==> config.mk <==
export PLATFORM = ihp-sg13g2
export DESIGN_NAME = alu_operand_pipe
export DESIGN_NICKNAME = d
export VERILOG_FILES = /design/src/rtl/alu_operand_pipe.sv
export SDC_FILE = /design/constraint.sdc
export NUM_CORES = 1
export LEC_CHECK = 0
export ABC_AREA = 0
export BUFFER_PORTS_ARGS = -buffer_cell sg13g2_buf_1
export CAP_MARGIN = 20
export CELL_PAD_IN_SITES_DETAIL_PLACEMENT = 0
export CELL_PAD_IN_SITES_GLOBAL_PLACEMENT = 1
export CORE_UTILIZATION = 30
export DETAILED_ROUTE_END_ITERATION = 7
export PLACE_DENSITY_LB_ADDON = 0.08
export SLEW_MARGIN = 10
export SYNTH_ARGS = -nofsm -noshare
export SYNTH_HDL_FRONTEND = slang
export SYNTH_SLANG_ARGS = --single-unit
==> constraint.sdc <==
create_clock -name CLK -period 0.8 [get_ports CLK]
set_clock_uncertainty 0.1 [all_clocks]
set_input_delay 0.04 -clock CLK [delete_from_list [all_inputs] [get_ports CLK]]
set_output_delay 0.04 -clock CLK [all_outputs]
set_load 0.02 [all_outputs]
==> src/rtl/alu_operand_pipe.sv <==
// alu_operand_pipe: N-way operand select, one registered valid/ready output stage.
// Define OPSEL_SKID_EN to add a skid register and make IN_READY a flop.
module alu_operand_pipe #(
    parameter int WIDTH = 8,
    parameter int NUM_IN = 4,
    localparam int SEL_W = $clog2(NUM_IN)
) (
    input  logic                    CLK,
    input  logic                    RST_N,
    input  logic [NUM_IN*WIDTH-1:0] IN_BUS,
    input  logic [SEL_W-1:0]        MUX_SEL,
    input  logic                    IN_VALID,
    output logic                    IN_READY,
    output logic [WIDTH-1:0]        MUX_OUT,
    output logic                    OUT_VALID,
    input  logic                    OUT_READY,
    output logic                    SEL_ERR
);
    logic [WIDTH-1:0] sel_word;
    logic             sel_bad;
    logic             in_xfer;

    // An unmatched select falls back to operand 0 and is flagged.
    always_comb begin
        sel_word = IN_BUS[WIDTH-1:0];
        sel_bad  = 1'b1;
        for (int k = 0; k < NUM_IN; k++) begin
            if (MUX_SEL == SEL_W'(k)) begin
                sel_word = IN_BUS[k*WIDTH +: WIDTH];
                sel_bad  = 1'b0;
            end
        end
    end

    assign in_xfer = IN_VALID && IN_READY;

`ifdef OPSEL_SKID_EN
    logic             ready_q;
    logic             skid_full;
    logic [WIDTH-1:0] skid_word;
    logic             skid_err;
    logic             out_free;

    assign IN_READY = ready_q;
    assign out_free = !OUT_VALID || OUT_READY;

    always_ff @(posedge CLK) begin
        if (!RST_N) begin
            MUX_OUT   <= '0;
            SEL_ERR   <= 1'b0;
            OUT_VALID <= 1'b0;
            skid_full <= 1'b0;
            skid_word <= '0;
            skid_err  <= 1'b0;
            ready_q   <= 1'b0;
        end else if (skid_full) begin
            if (OUT_READY) begin
                MUX_OUT   <= skid_word;
                SEL_ERR   <= skid_err;
                skid_full <= 1'b0;
                ready_q   <= 1'b1;
            end
        end else if (in_xfer && !out_free) begin
            skid_word <= sel_word;
            skid_err  <= sel_bad;
            skid_full <= 1'b1;
            ready_q   <= 1'b0;
        end else begin
            ready_q <= 1'b1;
            if (in_xfer) begin
                MUX_OUT   <= sel_word;
                SEL_ERR   <= sel_bad;
                OUT_VALID <= 1'b1;
            end else if (OUT_READY) begin
                OUT_VALID <= 1'b0;
            end
        end
    end
`else
    assign IN_READY = !OUT_VALID || OUT_READY;

    always_ff @(posedge CLK) begin
        if (!RST_N) begin
            MUX_OUT   <= '0;
            SEL_ERR   <= 1'b0;
            OUT_VALID <= 1'b0;
        end else if (in_xfer) begin
            MUX_OUT   <= sel_word;
            SEL_ERR   <= sel_bad;
            OUT_VALID <= 1'b1;
        end else if (OUT_VALID && OUT_READY) begin
            OUT_VALID <= 1'b0;
        end
    end
`endif
endmodule

==> results.md, run 1 <==
* Worst-margin pin slew at 0.134 ns
* Area grow syn2layout at 32.1%
* WP buf/inv at 0
* GR Overflow Total at 0
* Largest family of logic cells by synthesized area: multiplexers
* Cell Chain, Critical Path: nand2b_2, and2_2, o21ai_1
* Placed cell areas at 1540 sq um
* Inserted Diodes at 0
* Vias at 572
* Top post-synthesis cells by count: dfrbpq_1, mux4_1, nand2_1, nand4_1, o21ai_1
* Dpl hpwl at 2520 microns
* Initial core utilization at 0.318
* Final instance area at 1600 sq um
* Max clock buf depth at 2
* Core box area at 3800 sq um
* Post-route DRC at 0
* Synth top area cells: dfrbpq_1, mux4_1, buf_16, nand4_1, o21ai_1
* Full die area at 9700 sq um
* Largest net degree at the start of global routing at 9
* Yosys warnings at 1
* Max incr delay on CP at 0.20 ns
* Top-Level Pins at 49
* Tap cells at 0
* Number of vias per cell at 4.97
* Crit end category: flop
* Drt pass-1 iters at 3
* Site Rows at 16
* Top cell type's share of synthesized area at 0.365
* CTS Root Cell: buf_2
* Routability congestion estimate from global placement at 0.601
* DRT antenna net count at 0
* Element type at the critical path start: flop
* Die height at 98.5 microns
* Setup Crit Path Kind: reg -> reg
* Buffers added on ports at 47
* Worst-Skew Late Latency at 0.15 ns
* Multi-input logic area at 566 sq um
* Post CTS Setup Buffer Count at 0
* Clk network pwr share at 0.165
* Worst setup margin at 0.0470 ns
* Synthesized flop and latch total at 9
* Num CTS Buffers at 3
* Tot GR Track Use at 0.0410
* Critical path's top delay family: simple AND/OR/NAND/NOR gates
* Fmax at 1.33 GHz
* Nets at 154
* Final min period at 0.753 ns
* Layout cell share with drive strength beyond 1 at 0.113
* Period Utilization, post-route at 0.941
* Internal at 845 uW
* Critical path data required time at 0.73 ns
* CTS tree: built
* Routed length on Metal4 at 9 microns
* Setup_tns at 0 ns
* Htree depth at 1
* Share of the yosys chip area belonging to registers at 0.365
* Fill cells at 256
* VDD IR max at 0.0116 V
* Clk pin slew, worst setup/hold paths at 0.05 ns
* Sequential power share at 0.625
* CP arrival at 0.68 ns
* Initial antenna violation count at 0
* Final setup viols at 0
* Post-synthesis compound-gate area fraction at 0.0601
* Chip width at 98.5 microns
* Synthesized area at 1210 sq um
* Max-fanout violation count at 0
* Worst slew margin at 0.946
* Gate power share at 0.210
* Final wirelength at 2760 microns
* P_sw at 202 uW
* Sequential cell area at 443 sq um
* Max-slew violations at 0
* Mux cell area share after synthesis at 0.252
* Yosys cell types at 13
* Xor/xnor share of the synthesized area at 0
* Iter 0 DRT Violations at 12
* Crit path max-delay cell type: dfrbpq_2
* Routed length per instance at 24.0 microns
* Unrepaired setup endpoints after global routing: yes
* Metal3 WL post-DR at 1580 microns
* Final Hold Fails at 0
* Leading register cell type out of synthesis: dfrbpq_1
* Cell count after synthesis at 55
* Hold Path Class: in -> reg
* Most numerous cell in the Yosys netlist: dfrbpq_1
* First-pass GRT wire length at 4160 microns
* Wl on Metal2 at 1170 microns
* Crit-path max FO at 8
* Post-synthesis simple-gate area fraction at 0.150
* Synth area leader: dfrbpq_1
* Hold slack at 0.0316 ns
* Cts hold-fix bufs at 0
* Outcome: finished clean
* Mean Syn Cell Area at 22.0 sq um
* Power Density at 656 nW/um^2
* LEAKAGE at 0.143 uW
* Sw Ratio at 0.193
* Clk sink count at 9
* Worst slack, placed at -0.0401 ns
* Vias in the first global route at 704
* Max capacitance violation total at 0
==> cell type report <==
| type | count | share of cell area |
|---|---|---|
| Clock inverter | 1 | 0.00341 |
| Timing Repair Buffer | 56 | 0.302 |
| Clock buffer | 3 | 0.0170 |
| Sequential cell | 9 | 0.277 |
| Tie cell | 10 | 0.0455 |
| Multi-Input combinational cell | 36 | 0.355 |
==> cells in the final DEF, fill, tap and decap left out <==
master     n
tiehi      9
buf_4      1
inv_1      1
nand2_1    8
nand2b_2   1
nand2b_1   1
dfrbpq_1   8
o21ai_1    8
and2_2     1
mux4_1     8
buf_8      4
dfrbpq_2   1
nand4_1    8
and2_1     1
buf_1     49
buf_2      5
tielo      1
==> through the flow <==
step | util | power (uW) | cells
global route | 0.420 | 1100 | 115
global placement | 0.405 | 880 | 111
detailed placement | 0.405 | 882 | 111
CTS | 0.415 | 1060 | 115
floorplan | - | 821 | 63
finish | 0.420 | 1050 | 115
==> repair_timing <==
action | in CTS | in global routing
setup endpoints to repair | 9 | 9
gates resized for setup | 2 | 3
pin swaps | 3 | 6
gates cloned | 0 | 0
==> power by group through the flow <==
stage               combinational, uW  sequential [uW]  clock, uW
floorplan                         139              682          0
global placement                  216              664          0
detailed placement                218              664          0
CTS                               219              654        184
global route                      240              655        205
finish                            220              654        173
==> registers in the layout, indices dropped and copies added, names as in the netlist <==
signal,count
MUX_OUT,8
OUT_VALID,1
==> cell families (layout without fill, tap and decap cells) <==
| logic type | Yosys count | after routing |
|---|---|---|
| DFF | 9 | 9 |
| other | 2 | 10 |
| muxes | 8 | 8 |
| and+or+nand+nor | 20 | 20 |
| AOI/OAI and AO/OA | 8 | 8 |
| buffers and inverters | 8 | 60 |
==> tightest hold or removal path: stages <==
cell,delay [ns]
buf_1,0.07
nand2b_1,0.08
and2_1,0.07
==> layer usage <==
| metal | global-route usage | part of all wire | up-vias |
|---|---|---|---|
| Metal4 | 0 | 0.0033 | 0 |
| Metal2 | 0.0845 | 0.42 | 239 |
| Metal5 | 0 | 0 | - |
| Metal1 | - | - | 331 |
| Metal3 | 0.0793 | 0.57 | 2 |
==> worst paths after layout <==
check                  start         end  cells past startpoint  slack (ns)
setup / recovery   OUT_VALID  MUX_OUT[6]                      3        0.05
hold / removal      IN_VALID   OUT_VALID                      3        0.03
setup reg to reg   OUT_VALID  MUX_OUT[6]                      3        0.05
hold reg to reg   MUX_OUT[5]  MUX_OUT[5]                      2        0.20
Note: power is estimated with default switching activity, not from simulation.
==> inputs of run 2 (changes only) <==
Clock period 0.8 ns to 0.88 ns, I/O delays scaled along.
==> run 2 against run 1 <==
Core utilization fell by 1.9 points. Via count rose by 0.17%. Design area fell by 4.5%. Count of clock-buffer cells in the layout did not move. Clock power fell by 8%. Register-to-register slack improved by 0.07 ns. Non-clock buffer count fell by 4. Global-route usage rose by 0.21 points. Critical path depth did not move. Sequential power fell by 9.2%. First-iteration DRC count rose by 67%. Combinational power fell by 15%. Critical path type unchanged. Critical endpoint is now MUX_OUT[4].
==> results.md, run 2 (synthesized netlist as in run 1, its figures left out) <==
* Outcome: finished clean (unchanged)
* Routed length on Metal4 at 0 microns (was 9 microns)
* Worst slew margin at 0.916 (was 0.946)
* Buffers added on ports at 47 (unchanged)
* Initial antenna violation count at 0 (unchanged)
* FF-to-FF setup slack at 0.12 ns (was 0.05 ns)
* Sw Ratio at 0.196 (was 0.193)
* CP arrival at 0.70 ns (was 0.68 ns)
* Setup_tns at 0 ns (unchanged)
* Max-slew violations at 0 (unchanged)
* Tap cells at 0 (unchanged)
* Max capacitance violation total at 0 (unchanged)
* VDD IR max at 0.00176 V (was 0.0116 V)
* Regs by FF count: MUX_OUT: 8 flops, OUT_VALID: 1 flops (unchanged)
* Htree depth at 1 (unchanged)
* DRT antenna net count at 0 (unchanged)
* Hold Crit Start: RST_N (was IN_VALID)
* Reg2Reg Capture Point: MUX_OUT[4] (was MUX_OUT[6])
* Largest reg by FF count: MUX_OUT (unchanged)
* Crit end category: flop (unchanged)
* Inst Count DP at 107 (was 111)
* Dpl hpwl at 2480 microns (was 2520 microns)
* Cell Chain, Critical Path: nand2b_2, and2_2, o21ai_1 (unchanged)
* Max incr delay on CP at 0.20 ns (about the same)
* P_sw at 184 uW (was 202 uW)
* Tot GR Track Use at 0.0431 (was 0.0410)
* Most frequent cells in the layout: buf_1, dfrbpq_1, tiehi (was buf_1, tiehi)
* Hold Path Cell Cnt at 3 (unchanged)
* Number of vias per cell at 5.16 (was 4.97)
* Full die area at 9700 sq um (unchanged)
* Post-route DRC at 0 (unchanged)
* Clk pin slew, worst setup/hold paths at 0.05 ns (about the same)
* Num CTS Buffers at 3 (unchanged)
* Power Density at 617 nW/um^2 (was 656 nW/um^2)
* Internal at 756 uW (was 845 uW)
* Chip width at 98.5 microns (unchanged)
* Wl on Metal2 at 1110 microns (was 1170 microns)
* Die height at 98.5 microns (unchanged)
* CTS Root Cell: buf_2 (unchanged)
* Clk network pwr share at 0.170 (was 0.165)
* Cell Count, Final, Fillers Out at 111 (was 115)
* Final setup viols at 0 (unchanged)
* Period Utilization, post-route at 0.869 (was 0.941)
* Worst Reg-to-Reg Cells at 3 (unchanged)
* First-pass GRT wire length at 4380 microns (was 4160 microns)
* Worst-Skew Late Latency at 0.16 ns (was 0.15 ns)
* Sink of the worst hold path: MUX_OUT[6] (was OUT_VALID)
* Critical path data required time at 0.81 ns (was 0.73 ns)
* Worst r2r src: OUT_VALID (unchanged)
* Sequential power share at 0.632 (was 0.625)
* Fmax at 1.31 GHz (was 1.33 GHz)
* GR Overflow Total at 0 (unchanged)
* Vias in the first global route at 702 (was 704)
* Initial core utilization at 0.318 (unchanged)
* Tot Pwr at 940 uW (was 1050 uW)
* Largest net degree at the start of global routing at 9 (unchanged)
* LEAKAGE at 0.147 uW (was 0.143 uW)
* Iter 0 DRT Violations at 20 (was 12)
* Area grow syn2layout at 26.1% (was 32.1%)
* Core box area at 3800 sq um (unchanged)
* Hold Path Class: in -> reg (unchanged)
* Fin util at 0.401 (was 0.420)
* Metal3 WL post-DR at 1650 microns (was 1580 microns)
* Commonest non-fill, non-tap cell in the layout: buf_1 (unchanged)
* Crit path max-delay cell type: dfrbpq_1 (was dfrbpq_2)
* Worst-margin pin slew at 0.211 ns (was 0.134 ns)
* Setup Crit Path Kind: reg -> reg (unchanged)
* Cts hold-fix bufs at 0 (unchanged)
* Max clock buf depth at 2 (unchanged)
* Max-fanout violation count at 0 (unchanged)
* Critical path's top delay family: simple AND/OR/NAND/NOR gates (unchanged)
* Vias at 573 (was 572)
* CTS tree: built (unchanged)
* Site Rows at 16 (unchanged)
* Crit-path max FO at 8 (unchanged)
* Unrepaired setup endpoints after global routing: no (was yes)
* Final Hold Fails at 0 (unchanged)
* Routability congestion estimate from global placement at 0.560 (was 0.601)
* Drt pass-1 iters at 4 (was 3)
* Nets at 150 (was 154)
* Routed length per instance at 24.8 microns (was 24.0 microns)
* Layout cell share with drive strength beyond 1 at 0.0721 (was 0.113)
* Max reg flops at 8 (unchanged)
* Clk sink count at 9 (unchanged)
* WP buf/inv at 0 (unchanged)
* Final min period at 0.764 ns (was 0.753 ns)
* Final wirelength at 2760 microns (about the same)
* Gate power share at 0.198 (was 0.210)
* Top-Level Pins at 49 (unchanged)
* Inserted Diodes at 0 (unchanged)
* Element type at the critical path start: flop (unchanged)
-- run 2: metal layers --
metal	global-route usage	vias to the layer above	share of wire
Metal5	0	-	0
Metal4	0	0	0
Metal3	0.0855	0	0.60
Metal2	0.0861	251	0.40
Metal1	-	322	-
-- run 2: worst max-delay path by stage --
stage | slack [ns] | depth (start not counted) | end | start
2_1_floorplan | 0.06 | 4 | MUX_OUT[0] | OUT_VALID
3_3_place_gp | 0.05 | 5 | MUX_OUT[4] | MUX_SEL[1]
3_5_place_dp | 0.04 | 3 | MUX_OUT[4] | OUT_VALID
4_1_cts | 0.02 | 3 | MUX_OUT[1] | OUT_VALID
5_1_grt | 0.02 | 3 | MUX_OUT[4] | OUT_VALID
6_report | 0.12 | 3 | MUX_OUT[4] | OUT_VALID
-- run 2: cell type report --
type | count | area, sq um
timing repair buffer | 52 | 412
sequential | 9 | 441
fill | 252 | 2280
clock buffer | 3 | 27.2
tie | 10 | 72.6
multi-input combinational | 36 | 566
clock inverter | 1 | 5.44
-- run 2: worst min-delay path, cell delays in order --
cell	delay, ns
buf_1	0.09
nand4_1	0.06
o21ai_1	0.04
-- run 2: repair_timing --
| item | in CTS | in global routing |
|---|---|---|
| setup endpoints to repair | 0 | 8 |
| gates resized for setup | 0 | 4 |
| setup buffers | 0 | 0 |
-- run 2: power by group through the flow --
stage / Combinational [uW] / Sequential, uW / Clock (uW)
2_1_floorplan: 127 / 619 / 0
3_3_place_gp: 183 / 602 / 0
3_5_place_dp: 184 / 603 / 0
4_1_cts: 185 / 594 / 165
5_1_grt: 208 / 595 / 188
6_report: 186 / 594 / 159
-- run 2: through the flow --
| step | hold slack, ns | worst slack [ns] | cell area, sq um |
|---|---|---|---|
| floorplan | 0.112 | 0.0578 | 1270 |
| finish | 0.00662 | 0.116 | 1520 |
| detailed placement | 0.176 | 0.0421 | 1470 |
| CTS | 0.00654 | 0.0226 | 1500 |
| global placement | 0.181 | 0.0458 | 1470 |
| global route | 0.0168 | 0.0232 | 1520 |
==> inputs of run 3 (changes only) <==
Settings changed: ABC_AREA 0 to 1.
==> run 3 against run 2 <==
Sequential share of layout area down 4.7 points. Worst hold slack better by 0.0058 ns. Synthesized cell count up 96%. Fmax down 11%. Critical path type unchanged.
==> results.md, run 3 <==
* Critical path data required time at 0.81 ns (about the same)
* Nets at 214 (was 150)
* Fmax at 1.16 GHz (was 1.31 GHz)
* Initial core utilization at 0.310 (was 0.318)
* Yosys warnings at 1 (unchanged)
* Busiest grt layer: Metal2 (unchanged)
* Mean Syn Cell Area at 12.0 sq um (was 22.0 sq um)
* Clk pin slew, worst setup/hold paths at 0.06 ns (was 0.05 ns)
* Site Rows at 17 (was 16)
* Max-fanout violation count at 0 (unchanged)
* Power Density at 540 nW/um^2 (was 617 nW/um^2)
* Max capacitance violation total at 0 (unchanged)
* Max clock buf depth at 2 (unchanged)
* Largest net degree at the start of global routing at 9 (unchanged)
* Element type at the critical path start: flop (unchanged)
* Chip width at 101 microns (was 98.5 microns)
* Top post-synthesis cells by count: nand2_1, a21oi_1, nand3_1 (was dfrbpq_1, mux4_1, nand2_1, nand4_1, o21ai_1)
* Synth top area cells: dfrbpq_1, nand2_1, a21oi_1, nand3_1, o21ai_1 (was dfrbpq_1, mux4_1, buf_16, nand4_1, o21ai_1)
* Layout cell share with drive strength beyond 1 at 0.137 (was 0.0721)
* Yosys cell types at 16 (was 13)
* Grt Metal3 use at 0.0729 (was 0.0855)
* CTS tree: built (unchanged)
* Setup Crit Path Kind: reg -> reg (unchanged)
* Crit end category: flop (unchanged)
* Crit-path max FO at 8 (unchanged)
* Synth area leader: dfrbpq_1 (unchanged)
* Iter 0 DRT Violations at 22 (was 20)
* Drt pass-1 iters at 4 (unchanged)
* Share of the yosys chip area belonging to registers at 0.339 (was 0.365)
* Cell count after synthesis at 108 (was 55)
* Worst-Skew Late Latency at 0.16 ns (about the same)
* Synthesized area at 1300 sq um (was 1210 sq um)
* Leading register cell type out of synthesis: dfrbpq_1 (unchanged)
* Most numerous cell in the Yosys netlist: nand2_1 (was dfrbpq_1)
* Period Utilization, post-route at 0.978 (was 0.869)
* Num CTS Buffers at 3 (unchanged)
* Hold slack at 0.0124 ns (was 0.00662 ns)
* Top cell type's share of synthesized area at 0.339 (was 0.365)
* Setup_tns at 0 ns (unchanged)
* Vias in the first global route at 869 (was 702)
* VDD IR max at 0.0116 V (was 0.00176 V)
* Post-route DRC at 0 (unchanged)
* Area grow syn2layout at 40.5% (was 26.1%)
* Worst-margin pin slew at 0.193 ns (was 0.211 ns)
* Most frequent cells in the layout: buf_1, nand2_1, nand3_1, inv_1, a21oi_1 (was buf_1, dfrbpq_1, tiehi)
* DRT antenna net count at 0 (unchanged)
* Max-slew violations at 0 (unchanged)
* Sequential cell area at 443 sq um (was 441 sq um)
* Hold Path Class: in -> reg (unchanged)
* Full die area at 10200 sq um (was 9700 sq um)
* Initial antenna violation count at 0 (unchanged)
* Grt Metal2 use at 0.124 (was 0.0861)
* GR Overflow Total at 0 (unchanged)
* Synthesized flop and latch total at 9 (unchanged)
* Fill cells at 297 (was 252)
* Buffers added on ports at 47 (unchanged)
* Multi-input logic area at 719 sq um (was 566 sq um)
* Top-Level Pins at 49 (unchanged)
* Outcome: finished clean (unchanged)
* Routability congestion estimate from global placement at 0.538 (was 0.560)
* Htree depth at 1 (unchanged)
* CP arrival at 0.79 ns (was 0.70 ns)
* Final wirelength at 3420 microns (was 2760 microns)
* Routed length per instance at 19.5 microns (was 24.8 microns)
* Max reg flops at 8 (unchanged)
* Unrepaired setup endpoints after global routing: yes (was no)
* Worst slew margin at 0.923 (was 0.916)
* Die height at 101 microns (was 98.5 microns)
* Core box area at 4190 sq um (was 3800 sq um)
* Final Hold Fails at 0 (unchanged)
* Worst setup margin at 0.0196 ns (was 0.116 ns)
* Tot GR Track Use at 0.0474 (was 0.0431)
* Dpl hpwl at 2890 microns (was 2480 microns)
* Final setup viols at 0 (unchanged)
* Largest reg by FF count: MUX_OUT (unchanged)
* Clk sink count at 9 (unchanged)
* Final min period at 0.860 ns (was 0.764 ns)
* Inserted Diodes at 0 (unchanged)
* LEAKAGE at 0.149 uW (was 0.147 uW)
* Placed cell areas at 1730 sq um (was 1470 sq um)
* Worst slack, placed at -0.0118 ns (was 0.0421 ns)
* Number of vias per cell at 4.77 (was 5.16)
* Final instance area at 1830 sq um (was 1520 sq um)
* Commonest non-fill, non-tap cell in the layout: buf_1 (unchanged)
* Tap cells at 0 (unchanged)
* First-pass GRT wire length at 5320 microns (was 4380 microns)
* Metal4 global-route usage at 0 (unchanged)
* CTS Root Cell: buf_2 (unchanged)
* Regs by FF count: MUX_OUT: 8 flops, OUT_VALID: 1 flops (unchanged)
* Vias at 834 (was 573)
-- run 3: changes by cell type in the layout (fill, tap and decap cells not counted), moves of 6 or more --
cell and delta:
a21oi_1 +10, a21oi_2 +7, buf_1 +7, inv_1 +10, mux4_1 -8, nand2_1 +26
nand2_2 +6, nand3_1 +14, nand4_1 -8
-- run 3: repair_timing --
item                       in CTS  in global routing
hold endpoints to repair        1                  1
setup endpoints to repair       0                  7
resized for setup               0                  6
setup buffers                   0                  4
-- run 3: cells by family after synthesis --
logic type	after synthesis	share of synthesized area
AOI/OAI and AO/OA	25	0.183
other	2	0.0112
buffers and inverters	17	0.120
DFF	9	0.339
and+or+nand+nor	55	0.346
-- run 3: area by class of cell --
class,instances,share of cell area
repair buffers,60,0.266
inverters,12,0.0398
clock buffers,3,0.0149
flip-flops and latches,9,0.243
multi-input cells,80,0.394
tie cells,10,0.0398
clock inverters,1,0.00298
-- run 3: power breakdown --
group | total [uW] | internal, uW | switching (uW)
Clock | 159 | 71.1 | 88.1
Sequential | 595 | 586 | 8.46
Combinational | 232 | 98.8 | 133
Total | 986 | 756 | 229
-- run 3: metrics by stage --
step	util	total power (uW)	std cells
floorplan	-	737	116
global placement	0.413	823	167
detailed placement	0.413	824	167
CTS	0.421	984	171
global route	0.435	1050	175
finish	0.435	986	175
-- run 3: worst paths after layout --
check / start / end / slack [ns] / depth (start not counted)
worst max-delay path: OUT_VALID / MUX_OUT[7] / 0.02 / 6
worst min-delay path: OUT_READY / OUT_VALID / 0.01 / 3
worst max register to register: OUT_VALID / MUX_OUT[7] / 0.02 / 6
worst min register to register: MUX_OUT[3] / MUX_OUT[3] / 0.20 / 2
-- run 3: critical path, cell delays in order, from the launching register on --
cell and delay (ns):
dfrbpq_2 0.20, nand2b_2 0.04, nand2_2 0.08, buf_8 0.10, a21oi_2 0.05, nand2_1 0.07
a21oi_1 0.08
-- run 3: layer usage --
layer | vias up | wire length, microns
Metal1 | 476 | -
Metal2 | 349 | 1940
Metal3 | 9 | 1450
Metal4 | 0 | 29
Metal5 | - | 0
